## config.mk

```make
export PLATFORM = ihp-sg13g2
export DESIGN_NAME = fetch_unit
export DESIGN_NICKNAME = d
export VERILOG_FILES = /design/src/rtl/fetch_unit_pkg.sv /design/src/rtl/fetch_buf.sv /design/src/rtl/fetch_unit.sv
export SDC_FILE = /design/constraint.sdc
export NUM_CORES = 1
export LEC_CHECK = 0
export BUFFER_PORTS_ARGS = -buffer_cell sg13g2_buf_4
export CORE_MARGIN = 20
export CORE_UTILIZATION = 45
export CTS_CLUSTER_DIAMETER = 100
export CTS_CLUSTER_SIZE = 6
export DETAILED_ROUTE_END_ITERATION = 16
export PLACE_DENSITY = 0.67
export RECOVER_POWER = 100
export SLEW_MARGIN = 20
export SYNTH_ARGS = -nofsm -noshare
export SYNTH_HDL_FRONTEND = slang
export SYNTH_SLANG_ARGS = --single-unit
```

## constraint.sdc

```tcl
create_clock -name clk -period 2.1 [get_ports clk]
set_clock_uncertainty 0.05 [all_clocks]
set_input_delay 0 -clock clk [delete_from_list [all_inputs] [get_ports clk]]
set_output_delay 0 -clock clk [all_outputs]
set_load 0.1 [all_outputs]
```

## src/rtl/fetch_unit_pkg.sv

```systemverilog
// Shared constants and types for the instruction fetch unit.
// PC select encodings, the NOP word and the fetch buffer entry layout.
package fetch_unit_pkg;

    localparam logic [1:0] PCSEL_PLUS4 = 2'd0;
    localparam logic [1:0] PCSEL_ALU = 2'd1;
    localparam logic [31:0] INST_NOP = 32'h0000_0013;

    typedef enum logic {
        ST_BOOT,
        ST_RUN
    } fetch_state_t;

    typedef struct packed {
        logic [31:0] inst;
        logic [31:0] pc;
    } fetch_entry_t;

endpackage

```

## src/rtl/fetch_buf.sv

```systemverilog
// Two-entry in-order buffer of fetched {inst, pc} pairs.
// Flush has priority; push and pop may coincide at any occupancy.
module fetch_buf #(
    parameter logic [63:0] RESET_DATA = '0
) (
    input  logic        clk,
    input  logic        rst,
    input  logic        push,
    input  logic        pop,
    input  logic        flush,
    input  logic [63:0] din,
    output logic        full,
    output logic        empty,
    output logic [63:0] dout
);

    logic [63:0] mem [2];
    logic        wr_ptr;
    logic        rd_ptr;
    logic [1:0]  count;
    logic        do_push;
    logic        do_pop;

    assign full = (count == 2'd2);
    assign empty = (count == 2'd0);
    assign do_pop = pop && !empty;
    assign do_push = push && (!full || do_pop);
    assign dout = mem[rd_ptr];

    always_ff @(posedge clk) begin
        if (rst) begin
            mem[0] <= RESET_DATA;
            mem[1] <= RESET_DATA;
            wr_ptr <= 1'b0;
            rd_ptr <= 1'b0;
            count <= 2'd0;
        end else if (flush) begin
            wr_ptr <= 1'b0;
            rd_ptr <= 1'b0;
            count <= 2'd0;
        end else begin
            // When full, the write slot is the head being popped this cycle.
            if (do_push) begin
                mem[wr_ptr] <= din;
                wr_ptr <= ~wr_ptr;
            end
            if (do_pop) begin
                rd_ptr <= ~rd_ptr;
            end
            count <= count + {1'b0, do_push} - {1'b0, do_pop};
        end
    end

endmodule

```

## src/rtl/fetch_unit.sv

```systemverilog
// Instruction fetch: one-cycle icache request/response, 2-entry buffer,
// epoch-tagged kill/redirect handling.
module fetch_unit
    import fetch_unit_pkg::*;
#(
    parameter logic [31:0] RESET_PC = 32'h4000_0000
) (
    input  logic        clk,
    input  logic        reset,
    input  logic [1:0]  PC_Sel,
    input  logic        Inst_Kill,
    input  logic [31:0] alu_target,
    output logic        icache_req_valid,
    input  logic        icache_req_ready,
    output logic [31:0] icache_addr,
    input  logic        icache_resp_valid,
    input  logic [31:0] icache_dout,
    output logic [31:0] inst,
    output logic [31:0] inst_pc,
    output logic        inst_valid,
    input  logic        decode_ready
);

    fetch_state_t state;
    fetch_state_t state_next;

    logic [31:0]  fpc;
    logic         outstanding;
    logic         out_epoch;
    logic [31:0]  out_pc;
    logic         epoch;
    logic         epoch_next;

    logic         kill;
    logic         accept;
    logic         pop;
    logic         resp_ok;
    logic         can_issue;
    logic         buf_full;
    logic         buf_empty;
    fetch_entry_t head;
    fetch_entry_t resp_entry;

    assign kill = reset && (Inst_Kill || (PC_Sel != PCSEL_PLUS4));
    assign inst_valid = reset && !buf_empty && !kill;
    assign pop = inst_valid && decode_ready;
    assign accept = icache_req_valid && icache_req_ready;
    assign icache_addr = kill ? alu_target : fpc;
    assign epoch_next = kill ? ~epoch : epoch;

    // The single outstanding response always lands next cycle, so a pop
    // in the same cycle frees the slot it would otherwise need.
    assign can_issue = !buf_full && (buf_empty || !outstanding || pop);

    assign resp_ok = icache_resp_valid && outstanding
                     && (out_epoch == epoch) && !kill;
    assign resp_entry = '{inst: icache_dout, pc: out_pc};

    assign inst = reset ? head.inst : INST_NOP;
    assign inst_pc = reset ? head.pc : RESET_PC;

    always_comb begin
        state_next = state;
        icache_req_valid = 1'b0;
        unique case (state)
            ST_BOOT: begin
                state_next = ST_RUN;
                icache_req_valid = reset;
            end
            ST_RUN: begin
                icache_req_valid = reset && (kill || can_issue);
            end
        endcase
    end

    always_ff @(posedge clk) begin
        if (!reset) begin
            state <= ST_BOOT;
            fpc <= RESET_PC;
            outstanding <= 1'b0;
            out_epoch <= 1'b0;
            out_pc <= RESET_PC;
            epoch <= 1'b0;
        end else begin
            state <= state_next;
            epoch <= epoch_next;
            outstanding <= accept;
            if (accept) begin
                out_pc <= icache_addr;
                out_epoch <= epoch_next;
                fpc <= icache_addr + 32'd4;
            end else if (kill) begin
                // Unaccepted redirect: hold the target until it is taken.
                fpc <= alu_target;
            end
        end
    end

    fetch_buf #(
        .RESET_DATA({INST_NOP, RESET_PC})
    ) u_buf (
        .clk   (clk),
        .rst   (~reset),
        .push  (resp_ok),
        .pop   (pop),
        .flush (kill),
        .din   (resp_entry),
        .full  (buf_full),
        .empty (buf_empty),
        .dout  (head)
    );

endmodule

```

---- After elaboration in Yosys (flattened, before gate mapping) ----
Memories as Yosys holds them, arrays and structs flattened. A register that Yosys moved wholly into a read port is not among the register bits.
Cells that the tools add are included.
storage, ports and cells
  register bits after elaboration ......... 72
  RAM bits ................................ 128
  memories kept ........................... 1
  input bits .............................. 72
  output and inout port bits .............. 98
  word-level logic and storage cells ...... 62
memories
  name       words  width  read ports  clocked after Yosys merged registers in  wr ports  RTL line         source
  u_buf.mem  2      64     1           1                                        2         fetch_buf.sv:17  logic [63:0] mem [2];
operators by class
  equal/unequal tests ..................... 2
  muxes and demuxes ....................... 17
  bitwise operators ....................... 5
  add/sub/neg operators ................... 3
  reduce and logical (&&, ||, !) cells .... 25
operators with widths
  operator                                                         number
  32-bit 2-to-1 mux                                                4
  64-bit 2-to-1 mux                                                1
  64-bit OR reduction                                              1
  32-bit by 3-bit adder with 32-bit output, second input constant  1
  1-bit logical AND                                                12
  1-bit 2-to-1 mux                                                 11
  1-bit logical OR                                                 5
  1-bit inverter                                                   5
  1-bit logical NOT                                                4
  2-bit by 1-bit adder with 2-bit output                           1
  2-bit equality test, second input constant                       1
  2-bit logical NOT                                                1
  1-bit case mux with 2 select lines                               1
  2-bit nonzero test                                               1
  2-bit OR reduction                                               1
  2-bit by 1-bit subtractor with 2-bit output                      1
  1-bit equality test                                              1

---- Depth between registers and ports, before layout ----
  depth after elaboration ................. 15
  mapped depth ............................ 10
  gate-level depth less buffers ........... 8

---- Hierarchy ----
From an unflattened synthesis, not the netlist that was laid out.
second synthesis, totals
  cells, all modules ...................... 1,038
  area total of the unflattened synthesis .. 19,998.2 um^2
modules (own cells, without submodules)
  module      seq. area each (um^2)  cells an instance  area each (um^2)  instances
  fetch_buf   6,515.5                519                12,122.0          1
  fetch_unit  3,331.2                519                7,876.2           1

---- Worst setup path before layout ----
Ideal clock, no wire load.
  path kind ............................... input-to-reg
  start point ............................. input port Inst_Kill
  end point ............................... register fpc[9]
  buffers on the path ..................... 2
  data required time ...................... 1.926 ns
  library setup time ...................... 0.124 ns
  cell stages on the path ................. 8
  arrival ................................. 1.231 ns
  setup slack ............................. 0.695 ns
  path through ............................ nor3_2 -> buf_2 -> nor2_2 -> buf_8 -> mux2_1 -> nand4_1 -> xor2_1 -> nor2_1
between the ends
  elaborated cells on any way between the ends .. 14
  those cells by class .................... 1 x add/sub; 3 x mux; 10 x reduce/logical
RTL lines
  item                                      RTL line          source
  start: declaration                        fetch_unit.sv:11  input logic Inst_Kill,
  1-bit logical OR                          fetch_unit.sv:44  assign kill = reset && (Inst_Kill || (PC_Sel != PCSEL_PLUS4));
  1-bit logical AND                         fetch_unit.sv:44
  32-bit 2-to-1 mux                         -
  net icache_addr[2]                        fetch_unit.sv:15  output logic [31:0] icache_addr,
  32-bit by 3-bit adder with 32-bit output  fetch_unit.sv:91  fpc <= icache_addr + 32'd4;
  32-bit 2-to-1 mux                         fetch_unit.sv:88  if (accept) begin
  end signal: assignment                    fetch_unit.sv:91
  end signal: assignment                    fetch_unit.sv:94  fpc <= alu_target;
  end: declaration                          fetch_unit.sv:27  logic [31:0] fpc;
The timed path passes the listed nets, and every way through them passes these cells.
A chain may end at the register's enable or synchronous reset.

---- Worst setup path after layout ----
  start point ............................. input port reset
  end point ............................... register fpc[30]
between the ends
  longest elaborated chain between the ends .. 11
  elaborated cells on any way between the ends .. 14
  those cells by class .................... 1 x add/sub; 3 x mux; 10 x reduce/logical
RTL lines
  item                                                                               RTL line         source
  start: declaration                                                                 fetch_unit.sv:9  input logic reset,
  branches (longest 11 deep; another with 32-bit by 3-bit adder with 32-bit output)  -
Several ways; the timed one is not identified.

==> reports/metrics.cfg <==
[status]
status=complete, no violations

[cts]
cts.path.max_buffers=3
cts_setup_buffers=0
ctsHtreeMaxLevel=3
cts_tree=built
clkTransAtPathRegs_ns=0.02
numCtsBuffers=43
insertion_delay_ns=0.30
clock_sinks=201
cts_root_buffer=buf_8

[sta]
finalSetupTns_ns=0
finalMaxSlewViolations=0
drv_fanout=0
fmax_mhz=526
min_period_over_period_pct=90.6
worst_slew_pin_slew_ns=0.469
period_needed_ns=1.90
rsz0062_at_grt=no
maxSlewHeadroom_pct=81.3
hold_viol_final=0
finalSetupViolCount=0
fin_ws_ns=0.198

[floorplan]
dieHeight_um=242
die-area_mm2=0.0587
coreArea_mm2=0.0397
row_count=52
n_tap_cell=0
io_pins=170
die_w_um=242
initial_core_util_pct=46.4

[grt]
grt_pass1_vias=9295
overflow=0
antenna_found_initial=0
grt_use_total_pct=9.09
grt_pass1_wl_um=62800
grt_max_degree=9

[drt]
metal4WireLength_um=897
drc_errors=0
metal3WireLength_um=18200
vias=8698
dr.pass1.iters=4
via_per_inst=5.47
antenna_left=0
wl_per_cell_um=25.3
routed_wl_um=40300
drt-initial-drc-count=396
drt-metal2-wl_um=21200

[yosys]
synth_area_leader_cell=dfrbpq_1
synth_cell_types=35
ys_seq_area_share_pct=53.5
ys_warn_count=1
synth_seq_cells=201
synth_area_mm2=0.0184
synthCells=1100
synth.avg_cell_area_um2=16.7
yosys-top-cells-area=dfrbpq_1 53%, a22oi_1 7.5%, inv_1 4.5%, a21oi_1 3.7%, nand2b_1 3.6%
synth_top_area_share_pct=53.5

[power_and_ir_drop]
seq_power_share_pct=50.7
ir_drop_uv=13500
comb_power_share_pct=7.3
power_density_mw_per_mm2=436
power.leakage_nw=1110
pwr-share-clk_pct=41.9
swShare_pct=17.9
switching_power_mw=1.88
intPower_mw=8.63

[setup_path]
critPathMaxFanout=8
worst-r2r-setup-slack_ns=0.20
slowest_stage=dlygate4sd3_1
criticalPathCategory=in -> reg
cp-start-kind=input port
r2r_start=fpc[12]
required_ns=2.23
max_stage_delay_ns=0.38
crit_path_cell_trace=dlygate4sd3_1 -> buf_4 -> inv_1 -> nor2_1 -> buf_1 -> mux2_2 -> nand4_1 -> nor3_1 -> o21ai_1 -> dlygate4sd3_1
r2r_cells=8
critPathLaunch=reset
cpMostUsedCell=dlygate4sd3_1
end_kind=flip-flop
crit_arrival_ns=2.03

[hold_path]
hp-class=in -> reg
holdPathStages=3
hp-start=alu_target[5]

[finish]
layout_common_cells=209 x buf_1, 201 x dfrbpq_1, 201 x tiehi, 152 x inv_1, 128 x a22oi_1
syn_to_final_growth_pct=31.1
diodes=0
layout_commonest_cell=buf_1
drive_gt1_share_pct=8.36
nNetsFinal=1657

[placed_design]
dp_slack_ns=0.456
dp_hpwl_um=31300
io_buffers=169
place_congestion=0.543

[run]
drv_cap=0

## worst paths after layout
kind / to
worst min register to register: u_buf.mem[1][36]
worst max register to register: fpc[30]
worst max-delay path: fpc[30]
worst min-delay path: fpc[5]
## layer usage
metal	global-route usage (%)	vias up	part of all wire (%)
Metal2	22.2	3942	53
Metal3	14.9	126	45
Metal1	-	4628	-
Metal5	0	-	0.015
Metal4	0.0297	2	2.2
## Yosys cell counts (all sizes together)
cell type  count
nand3b         1
a21o           8
a21oi         75
xor2           8
or2            1
a221oi         2
or3            1
o21ai         23
and4           7
and3          18
nand3         35
nor2          64
mux2          42
inv          152
tiehi          1
xnor2          9
nor2b          1
nor3          28
nand2         91
and2          14
nor4           3
buf           90
dfrbpq       201
nand2b        74
a22oi        128
nand4         23
## flip-flops by register name, summed over array words and instances, names as in the netlist, named ones only
| name | count |
|---|---|
| u_buf.wr_ptr | 1 |
| epoch | 1 |
| outstanding | 1 |
| u_buf.count | 2 |
| u_buf.rd_ptr | 1 |
| fpc | 32 |
| out_epoch | 1 |
| state | 1 |
| u_buf.mem | 128 |
| out_pc | 32 |
## cell type report
cell class,instances,area (µm²)
Sequential cell,201,9850
Inverter,152,827
Multi-Input combinational cell,656,6620
Tie cell,201,1460
Fill cell,2110,15600
Timing Repair Buffer,330,3350
Clock buffer,50,2050
## worst max-delay path, delay by kind of cell
family,cells,cell delay [ns]
AO/OA/AOI/OAI,1,0.08
buffers and inverters,5,1.22
multiplexers,1,0.22
AND/OR/NAND/NOR,3,0.50
## power groups by stage
stage	clock, mW	combinational, mW	sequential [mW]
after floorplan	0	0.526	5.35
after global placement	0	0.756	5.37
after detailed placement	0	0.759	5.37
after CTS	4.45	0.816	5.33
after global routing	4.60	0.835	5.34
final	4.41	0.772	5.33
## timing repair
item | 4_1_cts | 5_1_grt
endpoints found under the setup margin | 0 | 1
endpoints found under the hold margin | 90 | 0
hold buffers | 47 | 0
gates resized for setup | 0 | 2
## through the flow
step	cell area [µm²]	hold WS, ns	power (mW)	instances	util, %
2_1_floorplan	19900	-0.0178	5.88	1300	-
3_3_place_gp	22100	0.128	6.13	1493	55.6
3_5_place_dp	22100	0.131	6.13	1493	55.6
4_1_cts	24900	0.00256	10.6	1590	62.7
5_1_grt	24100	-0.000984	10.8	1590	60.8
6_report	24100	0.0162	10.5	1590	60.8
## logic make-up after synthesis
kind of cell	Yosys count	share of synthesized area [%]
AOI/OAI and AO/OA	236	13.1
xor gates and xnor gates	17	1.34
buffers and inverters	242	10.4
DFF	201	53.5
muxes	42	4.21
other	1	0.0394
and+or+nand+nor	361	17.4
No activity file was read; power rests on OpenSTA's default activity.
